### config.mk
export PLATFORM = asap7
export DESIGN_NAME = io_write_ctrl
export DESIGN_NICKNAME = d
export VERILOG_FILES = /design/src/rtl/io_map_pkg.sv /design/src/rtl/io_chan_fsm.sv /design/src/rtl/io_write_ctrl.sv
export SDC_FILE = /design/constraint.sdc
export NUM_CORES = 1
export LEC_CHECK = 0
export BUFFER_PORTS_ARGS = -buffer_cell BUFx2_ASAP7_75t_R
export CORE_MARGIN = 3
export CORE_UTILIZATION = 54
export CORNER = BC
export CTS_BUF_LIST = BUFx4_ASAP7_75t_R
export DETAILED_ROUTE_END_ITERATION = 8
export HOLD_SLACK_MARGIN = 10.0
export PLACE_DENSITY = 0.84
export SLEW_MARGIN = 10
export SYNTH_ARGS = -nofsm -noshare
export SYNTH_HDL_FRONTEND = slang
export SYNTH_SLANG_ARGS = --single-unit
### constraint.sdc
# times in ps, capacitances in fF
create_clock -name clk -period 400 [get_ports clk]
set_clock_uncertainty 10 [all_clocks]
set_input_delay 20 -clock clk [delete_from_list [all_inputs] [get_ports clk]]
set_output_delay 20 -clock clk [all_outputs]
set_load 10 [all_outputs]
### src/rtl/io_map_pkg.sv
// io_map_pkg: store-side IO address map, command encodings and the
// per-channel sequencer state type shared by io_write_ctrl and io_chan_fsm.
package io_map_pkg;

  localparam logic [14:0] IO_SD_ADDR    = 15'h4010;
  localparam logic [14:0] IO_SD_CMD     = 15'h4018;
  localparam logic [14:0] IO_DDR2_ADDR  = 15'h4020;
  localparam logic [14:0] IO_DDR2_WDATA = 15'h4024;
  localparam logic [14:0] IO_DDR2_CMD   = 15'h4028;
  localparam logic [14:0] IO_LED        = 15'h4040;
  localparam logic [14:0] IO_SEG        = 15'h4044;

  localparam logic [1:0] CMD_NOP = 2'b00;
  localparam logic [1:0] CMD_RD  = 2'b01;
  localparam logic [1:0] CMD_WR  = 2'b10;
  localparam logic [1:0] CMD_ILL = 2'b11;

  typedef enum logic [1:0] {
    ST_IDLE = 2'd0,
    ST_REQ  = 2'd1,
    ST_WAIT = 2'd2
  } chan_state_t;

endpackage

### src/rtl/io_chan_fsm.sv
// io_chan_fsm: one peripheral channel's req/ack/done sequencer.
// Ports: clk, rst, cmd_we/cmd (accepted command store), ack, op_done
// (controller handshake in), req, rw, busy, done, err (state out).
module io_chan_fsm
  import io_map_pkg::*;
(
  input  logic       clk,
  input  logic       rst,
  input  logic       cmd_we,
  input  logic [1:0] cmd,
  input  logic       ack,
  input  logic       op_done,
  output logic       req,
  output logic       rw,
  output logic       busy,
  output logic       done,
  output logic       err
);

  chan_state_t state, state_d;
  logic        rw_d, done_d, err_d;

  always_ff @(posedge clk or posedge rst) begin
    if (rst) begin
      state <= ST_IDLE;
      rw    <= 1'b0;
      done  <= 1'b0;
      err   <= 1'b0;
    end else begin
      state <= state_d;
      rw    <= rw_d;
      done  <= done_d;
      err   <= err_d;
    end
  end

  always_comb begin
    state_d = state;
    rw_d    = rw;
    done_d  = done;
    err_d   = err;
    unique case (state)
      ST_IDLE: begin
        if (cmd_we) begin
          if (cmd == CMD_RD || cmd == CMD_WR) begin
            state_d = ST_REQ;
            rw_d    = (cmd == CMD_WR);
            done_d  = 1'b0;
            err_d   = 1'b0;
          end else if (cmd == CMD_ILL) begin
            err_d = 1'b1;
          end
        end
      end
      ST_REQ: begin
        // done alone is ignored here; only an ack can carry it
        if (ack) begin
          if (op_done) begin
            state_d = ST_IDLE;
            done_d  = 1'b1;
          end else begin
            state_d = ST_WAIT;
          end
        end
      end
      ST_WAIT: begin
        if (op_done) begin
          state_d = ST_IDLE;
          done_d  = 1'b1;
        end
      end
      default: state_d = ST_IDLE;
    endcase
  end

  assign req  = (state == ST_REQ);
  assign busy = (state != ST_IDLE);

endmodule

### src/rtl/io_write_ctrl.sv
// io_write_ctrl: IO-window store decoder, LED/SEG/SD/DDR2 registers,
// DMEM write gating, command stall and SD/DDR2 status words.
module io_write_ctrl
  import io_map_pkg::*;
(
  input  logic        clk,
  input  logic        rst,
  input  logic [31:0] addr,
  input  logic [31:0] wdata,
  input  logic        we,
  output logic        dmem_we,
  output logic        stall,
  output logic [15:0] led,
  output logic [31:0] seg,
  output logic [31:0] sd_addr,
  output logic        sd_req,
  output logic        sd_rw,
  input  logic        sd_ack,
  input  logic        sd_done,
  output logic [31:0] ddr2_addr,
  output logic [31:0] ddr2_wdata,
  output logic        ddr2_req,
  output logic        ddr2_rw,
  input  logic        ddr2_ack,
  input  logic        ddr2_done,
  output logic [31:0] sd_status,
  output logic [31:0] ddr2_status
);

  logic [14:0] a;
  logic        hit_sd_addr, hit_sd_cmd, hit_ddr_addr;
  logic        hit_ddr_wdata, hit_ddr_cmd, hit_led, hit_seg;
  logic        mapped;
  logic        sd_busy, sd_dn, sd_er;
  logic        dd_busy, dd_dn, dd_er;
  logic        addr_unused;

  // upper address bits do not take part in the IO decode
  assign a           = addr[14:0];
  assign addr_unused = ^addr[31:15];

  assign hit_sd_addr   = (a == IO_SD_ADDR);
  assign hit_sd_cmd    = (a == IO_SD_CMD);
  assign hit_ddr_addr  = (a == IO_DDR2_ADDR);
  assign hit_ddr_wdata = (a == IO_DDR2_WDATA);
  assign hit_ddr_cmd   = (a == IO_DDR2_CMD);
  assign hit_led       = (a == IO_LED);
  assign hit_seg       = (a == IO_SEG);

  assign mapped = hit_sd_addr | hit_sd_cmd | hit_ddr_addr
                | hit_ddr_wdata | hit_ddr_cmd | hit_led | hit_seg;

  assign dmem_we = we & ~mapped;
  assign stall   = we & ((hit_sd_cmd & sd_busy)
                       | (hit_ddr_cmd & dd_busy));

  always_ff @(posedge clk or posedge rst) begin
    if (rst) begin
      led        <= '0;
      seg        <= '0;
      sd_addr    <= '0;
      ddr2_addr  <= '0;
      ddr2_wdata <= '0;
    end else if (we) begin
      if (hit_led)       led        <= wdata[15:0];
      if (hit_seg)       seg        <= wdata;
      if (hit_sd_addr)   sd_addr    <= wdata;
      if (hit_ddr_addr)  ddr2_addr  <= wdata;
      if (hit_ddr_wdata) ddr2_wdata <= wdata;
    end
  end

  io_chan_fsm u_sd (
    .clk     (clk),
    .rst     (rst),
    .cmd_we  (we & hit_sd_cmd & ~sd_busy),
    .cmd     (wdata[1:0]),
    .ack     (sd_ack),
    .op_done (sd_done),
    .req     (sd_req),
    .rw      (sd_rw),
    .busy    (sd_busy),
    .done    (sd_dn),
    .err     (sd_er)
  );

  io_chan_fsm u_ddr2 (
    .clk     (clk),
    .rst     (rst),
    .cmd_we  (we & hit_ddr_cmd & ~dd_busy),
    .cmd     (wdata[1:0]),
    .ack     (ddr2_ack),
    .op_done (ddr2_done),
    .req     (ddr2_req),
    .rw      (ddr2_rw),
    .busy    (dd_busy),
    .done    (dd_dn),
    .err     (dd_er)
  );

  assign sd_status   = {29'b0, sd_er, sd_dn, sd_busy};
  assign ddr2_status = {29'b0, dd_er, dd_dn, dd_busy};

endmodule
==> results.ini, run 1 <==
[status]
status = finished, final reports clean

[timing]
setup-tns-final_ps = 0
worst_slack_ps = 146
rsz0062_at_grt = no
hold_viol = 0
max_freq_ghz = 3.93
setup_viol = 0
tightest_slew_ps = 179
slew_headroom_pct = 44.2
min_period_ps = 254
period_share_pct = 63.5
slew_viol_final = 0

[floorplanning]
die_h_um = 20.7
fp.dieW_um = 20.7
num_rows = 53
start_util_pct = 55.6
dieArea_um2 = 429
pin_count = 285
core-area_um2 = 210

[synth]
ys.warnings.count = 1
ys_async_sr_fraction_pct = 100
yosysUniqueCellTypes = 32
synth.avg_cell_area_um2 = 0.139
synth_top_flop_cell = DFFASRHQNx1
netlist_top_cells_area = DFFASRHQNx1 (50%), AOI21x1 (11%), AND4x1 (9.3%)
synthesis.area_um2 = 117
yosysTopAreaCell = DFFASRHQNx1
ys_seq_area_share_pct = 49.9
synth_top_area_share_pct = 49.9
yosys_register_bits = 154
syn_inst = 841

[final_layout]
num-fill-cells = 987
fin_util_pct = 71.5
antenna_cells = 0
final_cell_mix = BUFx2 (379), INVx1 (197), DFFASRHQNx1 (154), TIEHIx1 (154), AOI21x1 (113)
layout.nets = 1407
syn2layout_area_growth_pct = 28.6
final_common_cell = BUFx2
drive_gt1_share_pct = 35.9
instances_no_fill = 1453

[drt]
drcViolationCount = 0
routed_wl_um = 3540
drt_iter0_drc = 198
routedWlPerCell_um = 2.44
ant_nets = 0
dr.pass1.iters = 3
vias = 9778
vias_per_cell = 6.73

[clock_tree]
ctsResizeCount = 0
cts-root-buf = BUFx4
clk_pin_slew_ps = 21
clockBufferDepth = 2
clk-insertion-delay-late_ps = 57
cts_made_buffers = 17
cts_htree_levels = 4
cts_tree = built
numClockSinks = 154

[worst_setup_path]
cp_top_family = flip-flops
crit_required_ps = 370
path_max_fanout = 8
arrival_ps = 224
cp-end-kind = primary output
path_cells = AND2x2, INVx1, AO22x1, AND3x1, BUFx2
start_kind = flip-flop
worstSetupPathType = reg -> out
slowest_stage = DFFASRHQNx1
worst-path-buf-inv = 2
max_stage_delay_ps = 62

[grt]
grt_max_degree = 74
groute.usage.overall_pct = 9.68
grt_pass1_wl_um = 5290
grt_overflow = 0
grt_pass1_vias = 9000

[pwr]
p_per_area_nw_per_um2 = 6280
ir_worst_vdd_mv = 2.53
leakagePower_nw = 91.2

[run]
max_cap_viol_count = 0

[placement]
port_buffers = 209
placed_cells = 1253
place_hpwl_um = 2480
place_ws_ps = 139
place.gp.congestion = 0.557

[hold_path]
holdCritPathClass = in -> reg

-- sequential cells by signal, indices dropped and copies added, names as in the netlist, 2 cells and up --
signal and flops:
ddr2_addr 32, led 16, u_ddr2.state 2, ddr2_wdata 32
sd_addr 32, seg 32, u_sd.state 2
-- Yosys cell counts, types with 3 or more instances --
library cell,n
AND2x2,7
AND3x1,6
AND4x1,107
AND4x2,10
AND5x1,8
AO21x1,35
AOI211x1,4
AOI21x1,113
BUFx2,92
BUFx3,16
BUFx6f,16
DFFASRHQNx1,154
INVx1,198
NAND3x1,3
NOR2x1,9
OA21x2,37
OR4x1,6
-- cells by family after synthesis --
kind of cell	after synthesis	synth area share [%]
AO/OA/AOI/OAI	195	18.4
XOR/XNOR	1	0.137
buffers and inverters	323	16.6
flip-flops	154	49.9
other	2	0.0748
AND/OR/NAND/NOR	166	14.9
-- worst paths after layout --
check	from	end	slack, ps	depth (start not counted)
worst max-delay path	u_ddr2.state[1]$_DFFE_PP0P_	stall	146	5
worst min-delay path	we	u_sd.state[0]$_DFFE_PP0P_	13	5
worst max register to register	u_ddr2.state[0]$_DFFE_PP0P_	u_ddr2.err$_DFFE_PP0P_	207	6
worst min register to register	sd_addr[13]$_DFFE_PP0P_	sd_addr[13]$_DFFE_PP0P_	29	1
max in group asynchronous	rst	ddr2_wdata[7]$_DFFE_PP0P_	306	6
min in group asynchronous	rst	u_ddr2.rw$_DFFE_PP0P_	17	6
-- report_power, final --
part / switching, mW / internal, mW
Clock: 0.217 / 0.130
Combinational: 0.113 / 0.0369
Sequential: 0.000303 / 0.448
Total: 0.330 / 0.614
-- per-stage QoR --
step	hold WS, ps	area, µm²	power, mW
floorplan	5.67	126	0.581
global placement	19.5	135	0.581
detailed placement	19.9	135	0.582
CTS	10.0	150	0.941
global route	10.1	150	0.967
finish	12.8	150	0.945
-- what timing repair did --
action	4_1_cts	5_1_grt
hold buffers	169	1
hold endpoints to repair	198	1
setup buffers	0	0
-- cell type report --
cell class | instances | area (µm²) | area share (%)
sequential | 154 | 58.4 | 38.8
multi-input combinational | 362 | 39.2 | 26.1
timing repair buffer | 391 | 28.8 | 19.2
tie | 212 | 9.27 | 6.17
inverter | 198 | 8.69 | 5.78
tap | 106 | 3.09 | 2.06
clock buffer | 19 | 1.94 | 1.29
clock inverter | 11 | 0.933 | 0.621
-- routing by layer --
| layer | global-route usage [%] | routed length (µm) | part of all wire (%) | vias to the layer above |
|---|---|---|---|---|
| M1 | - | - | - | 3475 |
| M2 | 19.1 | 1040 | 29 | 5229 |
| M3 | 19.2 | 1680 | 47 | 896 |
| M4 | 5.75 | 602 | 17 | 174 |
| M5 | 3.59 | 224 | 6.3 | 2 |
| M6 | 0 | 0 | 0 | 2 |
| M7 | 0 | 0 | 0 | - |
-- worst reg2reg max path, stage delays in order, from the launching register on --
cell	delay, ps
DFFASRHQNx1	62
AND2x2	27
INVx1	11
OR4x1	28
BUFx2	17
OAI22x1	9
BUFx2	16
Note: power is estimated with default switching activity, not from simulation.
==> run 2, diff against run 1 <==
==> constraint.sdc (replaced) <==
# times in ps, capacitances in fF
create_clock -name clk -period 240 [get_ports clk]
set_clock_uncertainty 10 [all_clocks]
set_input_delay 12 -clock clk [delete_from_list [all_inputs] [get_ports clk]]
set_output_delay 12 -clock clk [all_outputs]
set_load 10 [all_outputs]
==> run 2 against run 1 <==
  * Count of clock-buffer cells in the layout down 1
  * Via count grew 4.6%
  * Sequential share of layout area shrank 1.4 points
  * Global-route usage up 0.49 points
  * Critical path depth is the same
  * Final cell count increased by 4.8%
  * Power rose by 71%
  * Non-clock buffer count rose by 68
  * Register-to-register slack lost 170 ps
  * Critical path type unchanged
==> results.ini, run 2 (synthesis results as in run 1) <==
[final_layout]
layout.nets = 1475  ; +4.8%
final_cell_mix = BUFx2 (426), INVx1 (197), DFFASRHQNx1 (154), TIEHIx1 (154), AOI21x1 (113)
final_common_cell = BUFx2
antenna_cells = 0  ; unchanged
final_cell_area_um2 = 156  ; +3.8%
syn2layout_area_growth_pct = 33.5
drive_gt1_share_pct = 39.1  ; +3.2 points

[run]
max_cap_viol_count = 0  ; unchanged

[timing]
min_period_ps = 234
hold_viol = 0  ; unchanged
setup_viol = 0  ; unchanged
slew_headroom_pct = 62.8  ; +19 points
setup-tns-final_ps = 0  ; unchanged
slew_viol_final = 0  ; unchanged
period_share_pct = 97.7
rsz0062_at_grt = no
max_freq_ghz = 4.27
tightest_slew_ps = 119  ; -59.5 ps

[placement]
place_hpwl_um = 2610  ; +5.0%
port_buffers = 209  ; unchanged
placed_area_um2 = 137  ; +1.4%
place.gp.congestion = 0.557  ; about the same

[clock_tree]
clk-insertion-delay-late_ps = 57  ; about the same
cts_htree_levels = 4  ; unchanged
clk_pin_slew_ps = 21  ; about the same
cts_tree = built
ctsResizeCount = 0  ; unchanged
cts_made_buffers = 17  ; unchanged
numClockSinks = 154  ; unchanged
clockBufferDepth = 2  ; unchanged
cts-root-buf = BUFx4

[drt]
ant_nets = 0  ; unchanged
drt_iter0_drc = 332  ; +68%
wl_m4_um = 632  ; +5.0%
drt-m2-wl_um = 1030  ; -0.97%
routed_wl_um = 3760  ; +6.1%
vias_per_cell = 6.72  ; -0.20%
vias = 10200  ; +4.6%
dr.pass1.iters = 4  ; +1
wl_m3_um = 1890  ; +13%
routedWlPerCell_um = 2.47  ; +1.2%
drcViolationCount = 0  ; unchanged

[worst_setup_path]
worstSetupPathType = reg -> out
start_kind = flip-flop
crit_required_ps = 218  ; -152 ps
arrival_ps = 212  ; -12 ps
cp-end-kind = primary output
path_max_fanout = 4  ; -4

[grt]
grt_pass1_wl_um = 5510  ; +4.2%
grt_pass1_vias = 9424  ; +4.7%
groute.usage.overall_pct = 10.2  ; +0.49 points
grt_overflow = 0  ; unchanged
grt_max_degree = 60  ; -19%

[floorplanning]
die_h_um = 20.7  ; unchanged
fp.dieW_um = 20.7  ; unchanged
pin_count = 285  ; unchanged
dieArea_um2 = 429  ; unchanged
core-area_um2 = 210  ; unchanged
num_rows = 53  ; unchanged
start_util_pct = 55.6  ; unchanged

[pwr]
p_per_area_nw_per_um2 = 10300  ; +64%
leakagePower_nw = 96.8  ; +6.1%
ir_worst_vdd_mv = 4.41  ; +74%

[hold_path]
holdCritPathClass = in -> reg

[status]
status = finished, final reports clean

==> run 2: changes by cell type in the layout (fill, tap and decap cells not counted) <==
cell / previous run / this run
BUFx2: 379 / 426
INVx4: 3 / 2
BUFx4: 19 / 18
BUFx6f: 2 / 8
INVx5: 4 / 6
BUFx3: 10 / 25
INVx3: 3 / 5
==> run 2: final timing paths <==
check | depth (start not counted) | slack [ps] | endpoint | startpoint
min in group asynchronous | 7 | 17 | ddr2_addr[27]$_DFFE_PP0P_ | rst
max reg2reg | 8 | 35 | u_sd.rw$_DFFE_PP0P_ | u_sd.state[0]$_DFFE_PP0P_
min | 5 | 16 | ddr2_addr[8]$_DFFE_PP0P_ | addr[5]
max in group asynchronous | 8 | 125 | seg[14]$_DFFE_PP0P_ | rst
min reg2reg | 1 | 29 | sd_addr[7]$_DFFE_PP0P_ | sd_addr[7]$_DFFE_PP0P_
max | 5 | 6 | stall | u_sd.state[0]$_DFFE_PP0P_
==> run 2: area by class of cell <==
class                           count  area, µm²
Multi-Input combinational cell    362       39.2
Tie cell                          212       9.27
Timing Repair Buffer              459       34.4
Sequential cell                   154       58.4
Clock buffer                       18       1.84
Fill cell                         986       54.1
Tap cell                          106       3.09
Inverter                          198       8.69
Clock inverter                     14       1.20
==> run 2: where the power goes <==
| part | internal, mW | switching (mW) | leakage, nW |
|---|---|---|---|
| Sequential | 0.746 | 0.000508 | 18.9 |
| Combinational | 0.0755 | 0.195 | 75.6 |
| Clock | 0.215 | 0.381 | 2.25 |
==> run 2: worst max-delay path, cell delays in order, from the launching register on <==
cell and delay (ps):
DFFASRHQNx1 52, AND2x2 24, INVx1 12, AO22x1 18
AND3x1 20, BUFx2 27
==> run 2: metrics by stage <==
step / hold WS (ps) / setup slack [ps] / cells / utilization (%) / power, mW
after global routing: 13.4 / 0.745 / 1523 / 74.3 / 1.65
after detailed placement: 12.2 / 37.8 / 1270 / 65.1 / 0.972
after global placement: 11.5 / 38.6 / 1270 / 65.1 / 0.971
final: 15.9 / 5.63 / 1523 / 74.3 / 1.61
after CTS: 13.3 / 8.29 / 1521 / 74.2 / 1.60
after floorplan: -2.33 / 65.0 / 1051 / - / 0.960
==> run 2: layer usage <==
layer / global-route usage [%] / part of all wire, % / up-vias
M7: 0 / 0 / -
M6: 0 / 0 / 0
M5: 3.31 / 5.5 / 0
M4: 5.74 / 17 / 199
M3: 21.8 / 50 / 1041
M2: 18.8 / 27 / 5376
M1: - / - / 3613
==> run 2: timing repair <==
action,CTS,global route
hold endpoints to repair,308,0
endpoints found under the setup margin,1,1
setup buffers,2,2
hold buffers,217,0
==> run 3, diff against run 2 <==
==> constraint.sdc (replaced) <==
# times in ps, capacitances in fF
create_clock -name clk -period 230 [get_ports clk]
set_clock_uncertainty 10 [all_clocks]
set_input_delay 11.5 -clock clk [delete_from_list [all_inputs] [get_ports clk]]
set_output_delay 11.5 -clock clk [all_outputs]
set_load 10 [all_outputs]
==> run 3 against run 2 <==
  * Clock power increased by 3%
  * Sequential cell count unchanged
  * Setup slack improved by 0.58 ps
  * Via count decreased by 0.45%
  * Critical endpoint unchanged
  * Global-route usage about the same
  * Sequential power increased by 4.4%
==> results.ini, run 3 (synthesis results as in run 1) <==
[pwr]
total_power_mw = 1.67  ; +3.9%
leakagePower_nw = 96.9  ; +0.18%
ir_worst_vdd_mv = 6.28  ; +42%
p_per_area_nw_per_um2 = 10700  ; +3.9%

[floorplanning]
num_rows = 53  ; unchanged
pin_count = 285  ; unchanged
die_h_um = 20.7  ; unchanged
start_util_pct = 55.6  ; unchanged
fp.dieW_um = 20.7  ; unchanged
dieArea_um2 = 429  ; unchanged
core-area_um2 = 210  ; unchanged

[worst_setup_path]
arrival_ps = 202  ; -10 ps
max_stage_delay_ps = 52  ; about the same
cp-end-kind = primary output
slowest_stage = DFFASRHQNx1
worstSetupPathType = reg -> out
path_max_fanout = 4  ; unchanged
crit_required_ps = 209  ; -10 ps
path_cells = AND2x2, INVx1, AO22x1, AND3x1, BUFx3
start_kind = flip-flop

[status]
status = finished, final reports clean

[hold_path]
holdCritPathClass = in -> reg

[drt]
vias = 10200  ; -0.45%
drcViolationCount = 0  ; unchanged
routedWlPerCell_um = 2.46  ; -0.39%
dr.pass1.iters = 4  ; unchanged
routed_wl_um = 3740  ; -0.59%
vias_per_cell = 6.70  ; -0.25%
ant_nets = 0  ; unchanged
drt_iter0_drc = 231  ; -30%

[placement]
place.gp.congestion = 0.569  ; +2.2%
place_hpwl_um = 2620  ; +0.55%
placed_area_um2 = 137  ; +0.15%
port_buffers = 209  ; unchanged
placed_cells = 1271  ; +0.079%

[grt]
grt_pass1_wl_um = 5480  ; -0.56%
grt_pass1_vias = 9253  ; -1.8%
groute.usage.overall_pct = 10.1  ; -0.032 points
grt_max_degree = 49  ; -18%
grt_overflow = 0  ; unchanged

[run]
max_cap_viol_count = 0  ; unchanged

[final_layout]
final_cell_mix = BUFx2 (421), INVx1 (197), DFFASRHQNx1 (154), TIEHIx1 (154), AOI21x1 (113)
instances_no_fill = 1520  ; -0.20%
antenna_cells = 0  ; unchanged
syn2layout_area_growth_pct = 33.4  ; about the same
drive_gt1_share_pct = 39.0  ; -0.13 points
final_common_cell = BUFx2
multi_input_area_um2 = 39.2  ; unchanged
final_cell_area_um2 = 156  ; about the same
regArea_um2 = 58.4  ; unchanged
num-fill-cells = 943  ; -4.4%
layout.nets = 1472  ; -0.20%

[timing]
tightest_slew_ps = 85.7  ; -33.4 ps
slew_headroom_pct = 73.2  ; +10 points
min_period_ps = 224
setup-tns-final_ps = 0  ; unchanged
rsz0062_at_grt = no
hold_ws_ps = 13.1  ; -2.78 ps
max_freq_ghz = 4.47
slew_viol_final = 0  ; unchanged
period_share_pct = 97.3
setup_viol = 0  ; unchanged
hold_viol = 0  ; unchanged

[clock_tree]
clockBufferDepth = 2  ; unchanged
clk_pin_slew_ps = 19  ; -2 ps
cts_made_buffers = 17  ; unchanged
cts_htree_levels = 4  ; unchanged
numClockSinks = 154  ; unchanged
cts_tree = built
cts-root-buf = BUFx4
clk-insertion-delay-late_ps = 57  ; about the same

run 3: cell types whose count changed in the layout (fill, tap and decap cells not counted):
| cell | change |
|---|---|
| BUFx2 | -5 |
| BUFx4 | +3 |
| BUFx6f | +2 |
| INVx2 | +1 |
| INVx3 | -1 |
| INVx4 | +1 |
| INVx5 | -4 |
run 3: path summary, 6_finish.rpt:
kind | start | endpoint | slack, ps | depth (start not counted)
worst min register to register | ddr2_addr[4]$_DFFE_PP0P_ | ddr2_addr[4]$_DFFE_PP0P_ | 29 | 1
worst max register to register | u_ddr2.state[0]$_DFFE_PP0P_ | u_ddr2.rw$_DFFE_PP0P_ | 36 | 8
worst max-delay path | u_sd.state[0]$_DFFE_PP0P_ | stall | 6 | 5
min in group asynchronous | rst | sd_addr[9]$_DFFE_PP0P_ | 13 | 7
max in group asynchronous | rst | ddr2_wdata[15]$_DFFE_PP0P_ | 162 | 7
worst min-delay path | wdata[1] | seg[1]$_DFFE_PP0P_ | 13 | 6
run 3: worst max-delay path, delay by kind of cell (launching register included):
| kind | cells | cell delay (ps) |
|---|---|---|
| flip-flops | 1 | 52 |
| buffers and inverters | 2 | 33 |
| AND/OR/NAND/NOR | 2 | 42 |
| AO/OA/AOI/OAI | 1 | 17 |
run 3: layer usage:
metal	global-route usage, %	vias to the layer above	wire length, µm
M1	-	3607	-
M2	18.6	5407	1030
M3	21.8	994	1890
M4	6.28	173	631
M5	2.77	2	181
M6	0	0	0
M7	0	-	0
run 3: layout make-up:
cell class	count	area share, %
inverter	198	5.57
multi-input combinational	362	25.1
tie	212	5.94
timing repair buffer	456	22.0
clock inverter	11	0.551
sequential	154	37.4
clock buffer	21	1.37
tap	106	1.98
run 3: power by group:
part	switching (mW)	internal [mW]	leakage, nW
logic	0.203	0.0782	75.8
clock network	0.372	0.242	2.20
registers	0.000529	0.779	18.9
total	0.576	1.10	96.9
run 3: repair_timing:
item                       CTS  global route
gates resized for setup      0             1
setup buffers                3             1
hold endpoints to repair   308             0
setup endpoints to repair    1             1
hold buffers               213             0
run 3: metrics by stage:
step	util (%)	setup slack [ps]
after floorplan	-	56.0
after global placement	65.2	40.7
after detailed placement	65.2	39.8
after CTS	74.2	3.65
after global routing	74.2	1.40
final	74.2	6.21
